--- src/rtl/truth_table_sweeper.sv ---
// Sweeps all eight input vectors into a 3-input logic device, majority-votes its
// output per vector and rebuilds the 8-bit function code (bit for index i at [7-i]).
module truth_table_sweeper #(
  parameter int SETTLE_CYCLES = 4,
  parameter int NUM_SAMPLES   = 3
) (
  input  logic       clk,
  input  logic       rst_n,
  input  logic       start,
  input  logic       abort,
  input  logic       dut_out,
  output logic       in1,
  output logic       in2,
  output logic       in3,
  output logic       busy,
  output logic       done,
  output logic       code_valid,
  output logic [7:0] table_code
);

  localparam int HALF = NUM_SAMPLES / 2;

  typedef enum logic [1:0] {
    IDLE   = 2'd0,
    SETTLE = 2'd1,
    SAMPLE = 2'd2
  } state_t;

  state_t      state;
  state_t      state_nxt;
  logic [2:0]  idx;
  logic [7:0]  settle_cnt;
  logic [3:0]  sample_cnt;
  logic [3:0]  ones_p0;
  logic [7:0]  code_sr_p0;

  logic        go;
  logic        cancel;
  logic        settle_last;
  logic        vec_last;
  logic        finish;
  logic        resolved;
  logic [7:0]  code_next;

  function automatic logic majority(input logic [3:0] ones, input logic smp);
    logic [4:0] total;
    total = {1'b0, ones} + {4'b0000, smp};
    return (total > 5'(HALF));
  endfunction

  assign settle_last = (settle_cnt == 8'(SETTLE_CYCLES - 1));
  assign resolved    = majority(ones_p0, dut_out);
  assign code_next   = {code_sr_p0[6:0], resolved};

  // State register
  always_ff @(posedge clk or negedge rst_n) begin
    if (!rst_n) begin
      state <= IDLE;
    end else begin
      state <= state_nxt;
    end
  end

  // Next-state logic
  always_comb begin
    state_nxt = state;
    case (state)
      IDLE: begin
        if (start && !abort) state_nxt = SETTLE;
      end
      SETTLE: begin
        if (abort)            state_nxt = IDLE;
        else if (settle_last) state_nxt = SAMPLE;
      end
      SAMPLE: begin
        if (abort)         state_nxt = IDLE;
        else if (vec_last) state_nxt = (idx == 3'd7) ? IDLE : SETTLE;
      end
      default: state_nxt = IDLE;
    endcase
  end

  // Control strobes
  always_comb begin
    go       = 1'b0;
    cancel   = 1'b0;
    vec_last = 1'b0;
    finish   = 1'b0;
    case (state)
      IDLE:    go = start && !abort;
      SETTLE:  cancel = abort;
      SAMPLE: begin
        cancel   = abort;
        vec_last = !abort && (sample_cnt == 4'(NUM_SAMPLES - 1));
        finish   = !abort && (sample_cnt == 4'(NUM_SAMPLES - 1)) && (idx == 3'd7);
      end
      default: begin
        go = 1'b0;
      end
    endcase
  end

  // Registered datapath and outputs; ADVANCE is folded into the last sample edge
  always_ff @(posedge clk or negedge rst_n) begin
    if (!rst_n) begin
      idx        <= 3'd0;
      settle_cnt <= 8'd0;
      sample_cnt <= 4'd0;
      ones_p0    <= 4'd0;
      code_sr_p0 <= 8'd0;
      busy       <= 1'b0;
      done       <= 1'b0;
      code_valid <= 1'b0;
      table_code <= 8'h00;
    end else begin
      done <= finish;
      if (go) begin
        idx        <= 3'd0;
        settle_cnt <= 8'd0;
        sample_cnt <= 4'd0;
        ones_p0    <= 4'd0;
        code_sr_p0 <= 8'd0;
        busy       <= 1'b1;
        code_valid <= 1'b0;
      end else if (cancel) begin
        idx        <= 3'd0;
        settle_cnt <= 8'd0;
        sample_cnt <= 4'd0;
        ones_p0    <= 4'd0;
        busy       <= 1'b0;
      end else if (state == SETTLE) begin
        settle_cnt <= settle_cnt + 8'd1;
      end else if (state == SAMPLE) begin
        if (vec_last) begin
          code_sr_p0 <= code_next;
          settle_cnt <= 8'd0;
          sample_cnt <= 4'd0;
          ones_p0    <= 4'd0;
          if (finish) begin
            idx        <= 3'd0;
            table_code <= code_next;
            code_valid <= 1'b1;
            busy       <= 1'b0;
          end else begin
            idx <= idx + 3'd1;
          end
        end else begin
          sample_cnt <= sample_cnt + 4'd1;
          ones_p0    <= ones_p0 + {3'b000, dut_out};
        end
      end
    end
  end

  assign in1 = idx[2];
  assign in2 = idx[1];
  assign in3 = idx[0];

endmodule
--- config.mk ---
export PLATFORM = asap7
export DESIGN_NAME = truth_table_sweeper
export DESIGN_NICKNAME = d
export VERILOG_FILES = /design/src/rtl/truth_table_sweeper.sv
export SDC_FILE = /design/constraint.sdc
export NUM_CORES = 1
export LEC_CHECK = 0
export ABC_AREA = 1
export BUFFER_PORTS_ARGS = -buffer_cell BUFx2_ASAP7_75t_R
export CAP_MARGIN = 0
export CORE_AREA = 2 2 10.3 10.5
export CORNER = WC
export CTS_BUF_LIST = BUFx8_ASAP7_75t_R
export CTS_CLUSTER_DIAMETER = 40
export DETAILED_ROUTE_END_ITERATION = 8
export DIE_AREA = 0 0 12.3 12.5
export MAX_ROUTING_LAYER = M5
export PLACE_DENSITY = 0.71
export RECOVER_POWER = 100
export SYNTH_ARGS = -nofsm -noshare
export SYNTH_HDL_FRONTEND = slang
export SYNTH_SLANG_ARGS = --single-unit
--- constraint.sdc ---
# times in ps, capacitances in fF
create_clock -name clk -period 360 [get_ports clk]
set_clock_uncertainty 5 [all_clocks]
set_input_delay 18 -clock clk [delete_from_list [all_inputs] [get_ports clk]]
set_output_delay 18 -clock clk [all_outputs]
set_load 1 [all_outputs]
Yosys cells after proc, flatten, opt, wreduce, memory -nomap -nowiden
Cells that the tools add are included.
Storage, ports and cells
  bits of input ports: 5
  logic and storage cells: 101
  flip-flop bits (word level): 39
  output and inout bits: 14
Operators by class
  add/subtract/negate cells: 5
  $lt $le $gt $ge: 1
  multiplexer cells: 49
  bitwise logic cells: 3
  eq/ne operators: 11
  reductions and logical operators: 22
Operators with widths (number)
  $mux W4: 10
  $mux W8: 5
  $mux W7: 5
  $mux W3: 6
  $mux W1: 17
  $mux W2: 5
  $ne A3 B3 Y1 const B: 3
  $reduce_bool A3 Y1: 3
  $add A8 B1 Y8 const B: 1
  $eq A8 B2 Y1 const B: 1
  $reduce_and A4 Y1: 2
  $reduce_bool A4 Y1: 2
  $ne A2 B2 Y1 const B: 3
  $pmux W2 S3: 1
  $reduce_and A3 Y1: 2
  $reduce_and A6 Y1: 1
  $reduce_bool A2 Y1: 3
  $add A4 B1 Y5: 1
  $gt A5 B1 Y1 const B: 1
  $reduce_and A5 Y1: 1
  $add A4 B1 Y4: 1
  $add A4 B1 Y4 const B: 1
  $eq A4 B2 Y1 const B: 1
  $reduce_and A2 Y1: 2
  9 further kinds: 13

Longest topological paths before layout
Gate-level depths: netlist of run 1.
  depth after elaboration: 10
  gate-level depth with buffers: 9
  gate-level depth less buffers: 7

Worst setup path after synthesis of run 1
OpenSTA, ideal clock, no wires.
  kind: register -> register
  start: register sample_cnt[0]
  end: register table_code[1]
  data required time: 316.3 ps
  clock period less this slack: 403.6 ps
  cell stages (with the launch flop): 9
  setup slack: -43.6 ps
  arrival time: 359.9 ps
  buffers on the path: 1
  cells stage by stage: DFFASRHQNx1 > INVx1 > NOR2x1 > NAND2x1 > NOR2x2 > NAND2x2 > BUFx6f > NAND2x1 > OAI21x1
Between the ends
  longest elaborated chain between the ends: 5
RTL lines
  from (decl): line 33  | logic [3:0] sample_cnt;
  from (signal assigned): line 148  | sample_cnt <= sample_cnt + 4'd1;
  $eq A4 B2 Y1 (*): line 94, 95
  $logic_and A1 B1 Y1 (*): line 94, 95
  $logic_and A1 B1 Y1: line 95  | finish = !abort && (sample_cnt == 4'(NUM_SAMPLES - 1)) && (idx == 3'd7);
  $mux W1: line 89  | case (state)
  $reduce_and A6 Y1 (no source line) (*)
  to (signal assigned): line 141  | table_code <= code_next;
  to (decl): line 18  | output logic [7:0] table_code
Every way passes the cells marked *; elsewhere a longest branch is shown, timed or not.
A chain may end at the register's enable or synchronous reset.

Worst setup path in the final report of run 1
  start: register state[0]
  end: register ones_p0[2]
Between the ends
  longest elaborated chain between the ends: 7
RTL lines
  from (decl): line 29  | state_t state;
  from (signal assigned): line 60  | state <= state_nxt;
  $eq A2 B2 Y1: line 89, 133
  $mux W1: line 89
  $mux W4: line 134  | if (vec_last) begin
  $mux W4: line 133  | end else if (state == SAMPLE) begin
  $mux W4: line 131  | end else if (state == SETTLE) begin
  $mux W4: line 125  | end else if (cancel) begin
  $mux W4: line 117  | if (go) begin
  to (signal assigned): line 149  | ones_p0 <= ones_p0 + {3'b000, dut_out};
  to (decl): line 34  | logic [3:0] ones_p0;
Several ways; a longest one is shown, not always the timed one. The select of a mux whose other input is x is not followed.

==> key figures, run 1 <==
Status
  – Status: complete, but fails checks
  – Failing checks: negative setup slack

Power and ir drop
  – IR Drop Worst-Case VDD: 2.619 mV
  – Pwr dens: 6467 nW/um^2
  – Leakage: 518.8 nW

Clocking
  – CTS Root Cell: BUFx8
  – CTS tree: done
  – Later-pin clock latency in the skew report: 67 ps
  – Longest Clk Path Bufs: 2
  – H-tree depth: 2
  – Clk sink count: 39
  – Clock-pin transition on the worst setup and hold timing paths: 23 ps
  – Cts bufs inserted: 5

Drt
  – Drt pass-1 iters: 4
  – DR WL M4: 32 um
  – Routed vias/inst: 5.485
  – Vias: 2205
  – Antenna Nets Post-Route: 0
  – WL final: 542 um
  – M2 WL: 213 um
  – Highest routed layer: M5
  – Routed len/inst: 1.348 um
  – Post-route DRC: 0
  – M3 WL post-DR: 285 um
  – Drt initial violations: 88

STA
  – Final hold vios: 0
  – Pins Over Slew Limit: 0
  – Worst Tran Pin Value: 160.3 ps
  – Fmax: 2629 MHz
  – Final setup fails: 31
  – Unrepaired setup endpoints after global routing: true
  – Fin Hold WS: 1.705 ps
  – Final worst slack: -20.33 ps
  – Min Tclk post-route: 380.3 ps
  – Max-slew headroom: 0.4990
  – Final period utilization: 1.056

Final layout
  – Final net count: 347
  – Most common cell after layout, fill and taps aside: BUFx2
  – Area Growth Syn to Fin: 31.59%
  – Share of post-route cells with drive strength above 1: 0.3421
  – ANT cells: 0
  – Most frequent cells in the layout: BUFx2, DFFASRHQNx1, TIEHIx1, INVx1, NAND2x1
  – Design area: 43.30 um^2

Yosys
  – Mapped Cells: 233
  – Synthesis warning total: 1
  – Synthesized flop and latch total: 39
  – Register area share after synthesis: 0.4493
  – Netlist cell types: 25
  – Mean Syn Cell Area: 0.1412 um^2
  – Cell area after synthesis: 32.91 um^2

Placement
  – Final HPWL DP: 422.9 um
  – Final Wtd Congestion: 0.6086
  – Number of port buffers: 18
  – Cell Area, Placed: 40.20 um^2

Worst setup path
  – Endpoint class of the critical path: flip-flop
  – Arrival @ worst endpoint: 409 ps
  – Worst Setup Start Kind: flip-flop
  – CP required: 389 ps
  – Reg2reg setup slack: -20 ps
  – Crit Path Category: reg2reg
  – Crit path max fanout: 5

Worst hold path
  – Hold Path Class: in2async

Floorplanning
  – IO Pins: 19
  – Die width: 12.30 um
  – Core footprint: 66.48 um^2
  – Die ar.: 153.8 um^2
  – Initial Util: 0.4950
  – Row Count: 30
  – Die Ht: 12.50 um

Job
  – Max-Cap Viols: 0

GRT
  – Largest net degree at the start of global routing: 24
  – Vias in the first global route: 2042
  – Global-route wire length before repair: 895 um
  – Total track usage: 0.05687
  – Overflow after GRT: 0
-- cells in the mapped netlist --
cell type | instances | area (um^2)
OAI22x1 | 3 | 0.4374
NAND3x1 | 4 | 0.6415
NOR2x1 | 25 | 2.187
OR4x1 | 2 | 0.2041
DFFASRHQNx1 | 39 | 14.78
AO21x1 | 10 | 0.8748
OAI21x1 | 25 | 2.916
OA21x2 | 7 | 0.7144
OR3x1 | 2 | 0.1750
NOR3x1 | 2 | 0.3208
AND2x2 | 5 | 0.4374
AOI21x1 | 4 | 0.4666
NAND2x1 | 36 | 3.149
AND3x1 | 4 | 0.3499
NAND2x2 | 4 | 0.5832
XOR2x2 | 5 | 0.8019
XNOR2x2 | 3 | 0.4811
TIEHIx1 | 1 | 0.04374
INVx1 | 36 | 1.575
BUFx2 | 3 | 0.2187
AND4x1 | 2 | 0.2041
AO31x2 | 1 | 0.2333
BUFx6f | 3 | 0.4374
NOR2x2 | 3 | 0.4374
INVx2 | 4 | 0.2333
-- area by class of cell --
type / instances / area (um^2)
Tie cell: 39 / 1.706
Inverter: 40 / 1.895
Multi-Input combinational cell: 148 / 16.26
Sequential cell: 39 / 14.78
Timing Repair Buffer: 69 / 5.919
Fill cell: 368 / 23.18
Clock inverter: 2 / 0.1166
Clock buffer: 5 / 0.8748
Tap cell: 60 / 1.750
-- metrics by stage --
step                utilization  total power [mW]  setup TNS [ps]  worst slack, ps  cells
floorplan                     -            0.1667          -845.7           -42.80    271
global placement         0.6046            0.1953          -91.92           -9.348    380
detailed placement       0.6046            0.1965          -212.0           -18.39    380
CTS                      0.6239            0.2693          -240.0           -18.47    389
global route             0.6513            0.2909          -740.0           -31.82    402
finish                   0.6513            0.2801          -314.3           -20.33    402
-- registers in the layout, summed over array words and instances (netlist names) --
name	cells
busy	1
code_sr_p0	7
code_valid	1
done	1
idx	3
ones_p0	4
sample_cnt	4
settle_cnt	8
state	2
table_code	8
-- kinds of logic after synthesis --
logic type | after synthesis | synth area share
AOI/OAI and AO/OA | 50 | 0.1715
xor gates and xnor gates | 8 | 0.03899
buffers and inverters | 46 | 0.07488
DFF | 39 | 0.4493
other | 1 | 0.001329
and+or+nand+nor | 89 | 0.2641
-- power by group --
group	internal, mW	switching, mW
Sequential	0.0738	0.00619
Clock	0.0383	0.0329
Combinational	0.0568	0.0716
Total	0.169	0.111
-- per-layer routing --
layer / global-route usage / up-vias
M7: - / -
M6: - / 0
M5: 0.009759 / 0
M4: 0.01588 / 12
M3: 0.08976 / 66
M2: 0.09597 / 1224
M1: - / 903
-- critical path, stage by stage, from the launching register on --
cell and delay (ps):
DFFASRHQNx1 106, BUFx3 40, XNOR2x2 44, OAI21x1 34
NOR2x1 62, INVx2 33, OAI21x1 22
-- repair_timing --
action	CTS	global route
endpoints found under the setup margin	27	35
setup buffers	0	12
pin swaps	1	3
endpoints found under the hold margin	16	0
hold buffers	2	0
gates resized for setup	2	20
cloned	0	1
-- path summary, 6_finish.rpt --
| check | start | endpoint | cells past startpoint |
|---|---|---|---|
| min | rst_n | table_code[7]$_DFFE_PN0P_ | 3 |
| min in group clk | dut_out | ones_p0[0]$_DFFE_PN0P_ | 5 |
| max in group asynchronous | rst_n | settle_cnt[7]$_DFFE_PN0P_ | 3 |
| min reg2reg | code_sr_p0[6]$_DFFE_PN0P_ | table_code[7]$_DFFE_PN0P_ | 1 |
| max | state[0]$_DFFE_PN0P_ | ones_p0[2]$_DFFE_PN0P_ | 6 |
| max reg2reg | state[0]$_DFFE_PN0P_ | ones_p0[2]$_DFFE_PN0P_ | 6 |
(Power assumes the default switching activity.)
==> run 2: changes to the inputs <==
Settings changed: CORE_AREA 2 2 10.3 10.5 to 2 2 11.8 12, DIE_AREA 0 0 12.3 12.5 to 0 0 13.8 14, PLACE_DENSITY 0.71 to not set.
Clock period 360 ps to 490 ps, I/O delays scaled along.
==> key figures, run 2 (synthesis results as in run 1) <==
Worst hold path
  – Hold Path Class: in2async (unchanged)

Power and ir drop
  – IR Drop Worst-Case VDD: 1.670 mV (was 2.619 mV)
  – Final Power: 0.1824 mW (was 0.2801 mW)
  – Leakage: 394.8 nW (was 518.8 nW)
  – Pwr dens: 4716 nW/um^2 (was 6467 nW/um^2)

Drt
  – Routed len/inst: 1.380 um (was 1.348 um)
  – M2 WL: 211 um (was 213 um)
  – Drt initial violations: 24 (was 88)
  – Post-route DRC: 0 (unchanged)
  – Drt pass-1 iters: 2 (was 4)
  – WL final: 508 um (was 542 um)
  – Vias: 1981 (was 2205)
  – Antenna Nets Post-Route: 0 (unchanged)
  – DR WL M4: 24 um (was 32 um)
  – M3 WL post-DR: 255 um (was 285 um)
  – Routed vias/inst: 5.383 (was 5.485)

GRT
  – Overflow after GRT: 0 (unchanged)
  – Total track usage: 0.04497 (was 0.05687)
  – Vias in the first global route: 1910 (was 2042)
  – Largest net degree at the start of global routing: 32 (was 24)
  – Global-route wire length before repair: 887 um (was 895 um)

Placement
  – Place WS: 48.10 ps (was -18.39 ps)
  – Number of port buffers: 18 (unchanged)
  – Final HPWL DP: 402 um (was 422.9 um)
  – Inst Count DP: 359 (was 380)
  – Final Wtd Congestion: 0.5683 (was 0.6086)

Clocking
  – H-tree depth: 2 (unchanged)
  – Later-pin clock latency in the skew report: 69 ps (was 67 ps)
  – Longest Clk Path Bufs: 2 (unchanged)
  – Clk sink count: 39 (unchanged)
  – CTS Root Cell: BUFx8 (unchanged)
  – Cts bufs inserted: 5 (unchanged)
  – CTS tree: done (unchanged)
  – Clock-pin transition on the worst setup and hold timing paths: 26 ps (was 23 ps)

STA
  – Unrepaired setup endpoints after global routing: false (was true)
  – Worst Tran Pin Value: 210.7 ps (was 160.3 ps)
  – Final setup fails: 0 (was 31)
  – Fmax: 2249 MHz (was 2629 MHz)
  – Final worst slack: 45.28 ps (was -20.33 ps)
  – Final hold vios: 0 (unchanged)
  – Min Tclk post-route: 444.7 ps (was 380.3 ps)
  – Pins Over Slew Limit: 0 (unchanged)
  – Fin Setup TNS: 0 ps (was -314.3 ps)
  – Max-slew headroom: 0.3415 (was 0.4990)
  – Final period utilization: 0.9076 (was 1.056)

Worst setup path
  – Worst setup path startpoint: state[0]$_DFFE_PN0P_ (unchanged)
  – Endpoint class of the critical path: flip-flop (unchanged)
  – Worst Setup Start Kind: flip-flop (unchanged)
  – Arrival @ worst endpoint: 476 ps (was 409 ps)
  – Crit path max fanout: 18 (was 5)
  – CP required: 522 ps (was 389 ps)
  – Crit Path Category: reg2reg (unchanged)
  – Worst R2R Start: state[0]$_DFFE_PN0P_ (unchanged)

Final layout
  – Share of post-route cells with drive strength above 1: 0.2027 (was 0.3421)
  – # fillers: 488 (was 368)
  – Fin cells: 368 (was 402)
  – Most frequent cells in the layout: DFFASRHQNx1, TIEHIx1, INVx1, NAND2x1, NOR2x1 (was BUFx2, DFFASRHQNx1, TIEHIx1, INVx1, NAND2x1)
  – ANT cells: 0 (unchanged)
  – Multi-input logic area: 15.50 um^2 (was 16.26 um^2)
  – Largest registers: settle_cnt: 8 flops, table_code: 8 flops, code_sr_p0: 7 flops (unchanged)
  – Final net count: 300 (was 347)
  – FF+latch area: 14.78 um^2 (unchanged)
  – Area Growth Syn to Fin: 17.50% (was 31.59%)

Job
  – Max-Cap Viols: 0 (unchanged)

Floorplanning
  – Row Count: 36 (was 30)
  – Core footprint: 94.48 um^2 (was 66.48 um^2)
  – Die ar.: 193.2 um^2 (was 153.8 um^2)
  – IO Pins: 19 (unchanged)
  – Die Ht: 14 um (was 12.50 um)
  – Die width: 13.80 um (was 12.30 um)
  – Initial Util: 0.3483 (was 0.4950)

Status
  – Status: finished clean (was complete, but fails checks)
-- run 2: changes by cell type in the layout (fill, tap and decap cells not counted), moves of 3 or more --
cell,previous run,this run
BUFx2,48,23
BUFx3,13,0
BUFx6f,7,0
NOR2x2,8,2
NOR2x1,21,26
NAND2x1,34,37
NAND2x2,6,3
-- run 2: path summary, 6_finish.rpt --
check                                             to  slack (ps)  depth (start not counted)
max                               idx[2]$_DFFE_PN0P_          45                          7
max in group asynchronous  sample_cnt[0]$_DFFE_PN0P_         332                          3
min in group clk                    busy$_DFFE_PN0P_          26                          4
max reg2reg                       idx[2]$_DFFE_PN0P_          45                          7
min reg2reg                table_code[1]$_DFFE_PN0P_          78                          1
min                        code_sr_p0[4]$_DFFE_PN0P_          14                          2
-- run 2: repair_timing --
action,4_1_cts,5_1_grt
setup buffers,0,0
resized for setup,0,0
endpoints found under the setup margin,0,0
endpoints found under the hold margin,30,0
hold buffers,1,0
-- run 2: cell type report --
type / count / area share
Inverter: 40 / 0.04638
Clock buffer: 5 / 0.02262
Multi-Input combinational cell: 147 / 0.4008
Sequential cell: 39 / 0.3824
Clock inverter: 3 / 0.006033
Tie cell: 39 / 0.04412
Tap cell: 72 / 0.05430
Timing Repair Buffer: 23 / 0.04336
-- run 2: critical path: stages (launching register included) --
cell	delay, ps
DFFASRHQNx1	121
INVx2	26
NOR2x1	35
NAND2x2	39
NOR2x2	40
NAND2x2	78
NAND2x1	42
AOI21x1	26
-- run 2: routing by layer --
metal | track usage | share of wire | vias up
M7 | - | 0 | -
M2 | 0.07491 | 0.42 | 1104
M6 | - | 0 | 0
M4 | 0.01167 | 0.047 | 18
M5 | 0.01233 | 0.031 | 0
M3 | 0.06931 | 0.50 | 49
M1 | - | - | 810
-- run 2: power breakdown --
part           switching [mW]  internal [mW]  leakage [nW]
clock                  0.0271         0.0293          20.0
combinational          0.0399         0.0233           299
sequential            0.00823         0.0542          75.5
total                  0.0752          0.107           395
-- run 2: stage by stage --
step	hold WS [ps]	utilization	cell area [um^2]
final	14.30	0.4093	38.67
after global placement	71.90	0.3981	37.62
after floorplan	-8.748	-	34.57
after global routing	20.71	0.4093	38.67
after CTS	17.87	0.4106	38.80
after detailed placement	72.96	0.3981	37.62
==> run 3: changes to the inputs <==
Settings changed: CORE_AREA 2 2 11.8 12 to 2 2 10.7 10.9, CTS_BUF_LIST BUFx8_ASAP7_75t_R to BUFx16f_ASAP7_75t_R, CTS_CLUSTER_SIZE set to 28, DIE_AREA 0 0 13.8 14 to 0 0 12.7 12.9.
==> key figures, run 3 (synthesis results as in run 1) <==
Drt
  – Routed vias/inst: 5.446 (was 5.383)
  – Routed len/inst: 1.412 um (was 1.380 um)
  – Vias: 1955 (was 1981)
  – Drt initial violations: 48 (was 24)
  – Drt pass-1 iters: 2 (unchanged)
  – Post-route DRC: 0 (unchanged)
  – WL final: 507 um (was 508 um)
  – Antenna Nets Post-Route: 0 (unchanged)

Placement
  – Number of port buffers: 18 (unchanged)
  – Final Wtd Congestion: 0.5838 (was 0.5683)
  – Final HPWL DP: 389.2 um (was 402 um)

STA
  – Min Tclk post-route: 435.8 ps (was 444.7 ps)
  – Fmax: 2295 MHz (was 2249 MHz)
  – Fin Setup TNS: 0 ps (unchanged)
  – Final hold vios: 0 (unchanged)
  – Pins Over Slew Limit: 0 (unchanged)
  – Final period utilization: 0.8893 (was 0.9076)
  – Worst Tran Pin Value: 209.1 ps (was 210.7 ps)
  – Final setup fails: 0 (unchanged)
  – Unrepaired setup endpoints after global routing: false (unchanged)
  – Max-slew headroom: 0.3466 (was 0.3415)

Worst setup path
  – Crit Path Category: reg2reg (unchanged)
  – CP required: 506 ps (was 522 ps)
  – Worst setup path startpoint: state[0]$_DFFE_PN0P_ (unchanged)
  – Worst Setup Start Kind: flip-flop (unchanged)
  – Arrival @ worst endpoint: 452 ps (was 476 ps)
  – Worst R2R Start: state[0]$_DFFE_PN0P_ (unchanged)
  – Crit path max fanout: 18 (unchanged)
  – Endpoint class of the critical path: flip-flop (unchanged)

Clocking
  – Longest Clk Path Bufs: 2 (unchanged)
  – Post-CTS setup buffer count: 0 (unchanged)
  – Cts bufs inserted: 5 (unchanged)
  – # resized after CTS: 0 (unchanged)
  – Clk sink count: 39 (unchanged)
  – CTS tree: done (unchanged)
  – CTS Root Cell: BUFx16f (was BUFx8)
  – Hold Buf Count CTS: 0 (was 1)
  – Clock-pin transition on the worst setup and hold timing paths: 15 ps (was 26 ps)
  – H-tree depth: 2 (unchanged)
  – Later-pin clock latency in the skew report: 55 ps (was 69 ps)

Worst hold path
  – Hold Path Class: in2async (unchanged)

GRT
  – Largest net degree at the start of global routing: 32 (unchanged)
  – Total track usage: 0.05274 (was 0.04497)
  – Overflow after GRT: 0 (unchanged)
  – Global-route wire length before repair: 882 um (was 887 um)
  – Vias in the first global route: 1889 (was 1910)

Final layout
  – Final net count: 299 (was 300)
  – ANT cells: 0 (unchanged)
  – Most frequent cells in the layout: INVx1, DFFASRHQNx1, TIEHIx1, NAND2x1 (was DFFASRHQNx1, TIEHIx1, INVx1, NAND2x1, NOR2x1)
  – Share of post-route cells with drive strength above 1: 0.1932 (was 0.2027)
  – Area Growth Syn to Fin: 18.65% (was 17.50%)
  – Most common cell after layout, fill and taps aside: INVx1
  – Largest registers: settle_cnt: 8 flops, table_code: 8 flops, code_sr_p0: 7 flops (unchanged)
  – # fillers: 404 (was 488)

Floorplanning
  – Die Ht: 12.90 um (was 14 um)
  – Die ar.: 163.8 um^2 (was 193.2 um^2)
  – Row Count: 32 (was 36)
  – IO Pins: 19 (unchanged)
  – Initial Util: 0.4408 (was 0.3483)
  – Die width: 12.70 um (was 13.80 um)
  – Core footprint: 74.65 um^2 (was 94.48 um^2)

Power and ir drop
  – Leakage: 411.6 nW (was 394.8 nW)
  – Pwr dens: 5417 nW/um^2 (was 4716 nW/um^2)
  – IR Drop Worst-Case VDD: 2.303 mV (was 1.670 mV)
  – Final Power: 0.2115 mW (was 0.1824 mW)

Job
  – Max-Cap Viols: 0 (unchanged)

Status
  – Status: finished clean (unchanged)
run 3: changes by cell type in the layout (fill, tap and decap cells not counted), sizes merged:
cell	previous run	this run
BUF	28	27
run 3: cell type report:
type | instances | area (um^2) | share of cell area
clock inverter | 3 | 0.1458 | 0.003734
inverter | 40 | 1.779 | 0.04556
sequential | 39 | 14.78 | 0.3786
clock buffer | 5 | 1.604 | 0.04108
tap | 64 | 1.866 | 0.04780
timing repair buffer | 22 | 1.604 | 0.04108
multi-input combinational | 147 | 15.56 | 0.3984
tie | 39 | 1.706 | 0.04369
run 3: path summary, 6_finish.rpt:
| check | slack, ps | cells after the start | endpoint |
|---|---|---|---|
| max in group asynchronous | 345 | 2 | sample_cnt[2]$_DFFE_PN0P_ |
| min in group clk | 39 | 4 | busy$_DFFE_PN0P_ |
| hold / removal | 8 | 1 | idx[1]$_DFFE_PN0P_ |
| setup reg to reg | 54 | 7 | idx[2]$_DFFE_PN0P_ |
| hold reg to reg | 74 | 1 | table_code[7]$_DFFE_PN0P_ |
| setup / recovery | 54 | 7 | idx[2]$_DFFE_PN0P_ |
run 3: worst max-delay path: stages (launching register included):
cell	delay, ps
DFFASRHQNx1	95
INVx1	37
NOR2x2	31
NAND2x2	35
NOR2x2	45
NAND2x2	81
NAND2x1	43
AOI21x1	25
run 3: through the flow:
stage / cells / hold WS [ps] / util / worst slack, ps / area, um^2
global route: 359 / 11.50 / 0.5230 / 31.93 / 39.05
CTS: 359 / 11.02 / 0.5242 / 54.94 / 39.13
global placement: 351 / 71.81 / 0.5008 / 63.28 / 37.38
finish: 359 / 7.590 / 0.5230 / 54.24 / 39.05
floorplan: 271 / -8.748 / - / 86.39 / 34.57
detailed placement: 351 / 71.07 / 0.5008 / 54.76 / 37.38
run 3: layer usage:
layer,vias up,routed length [um],GRT usage
M7,-,0,-
M6,0,0,-
M5,0,18,0.01468
M4,19,26,0.01459
M3,47,248,0.07957
M2,1081,214,0.08866
M1,808,-,-
run 3: where the power goes:
part	total, mW	switching, mW	internal (mW)
clock network	0.0851	0.0291	0.0559
logic	0.0648	0.0414	0.0231
registers	0.0616	0.00701	0.0546
total	0.212	0.0775	0.134
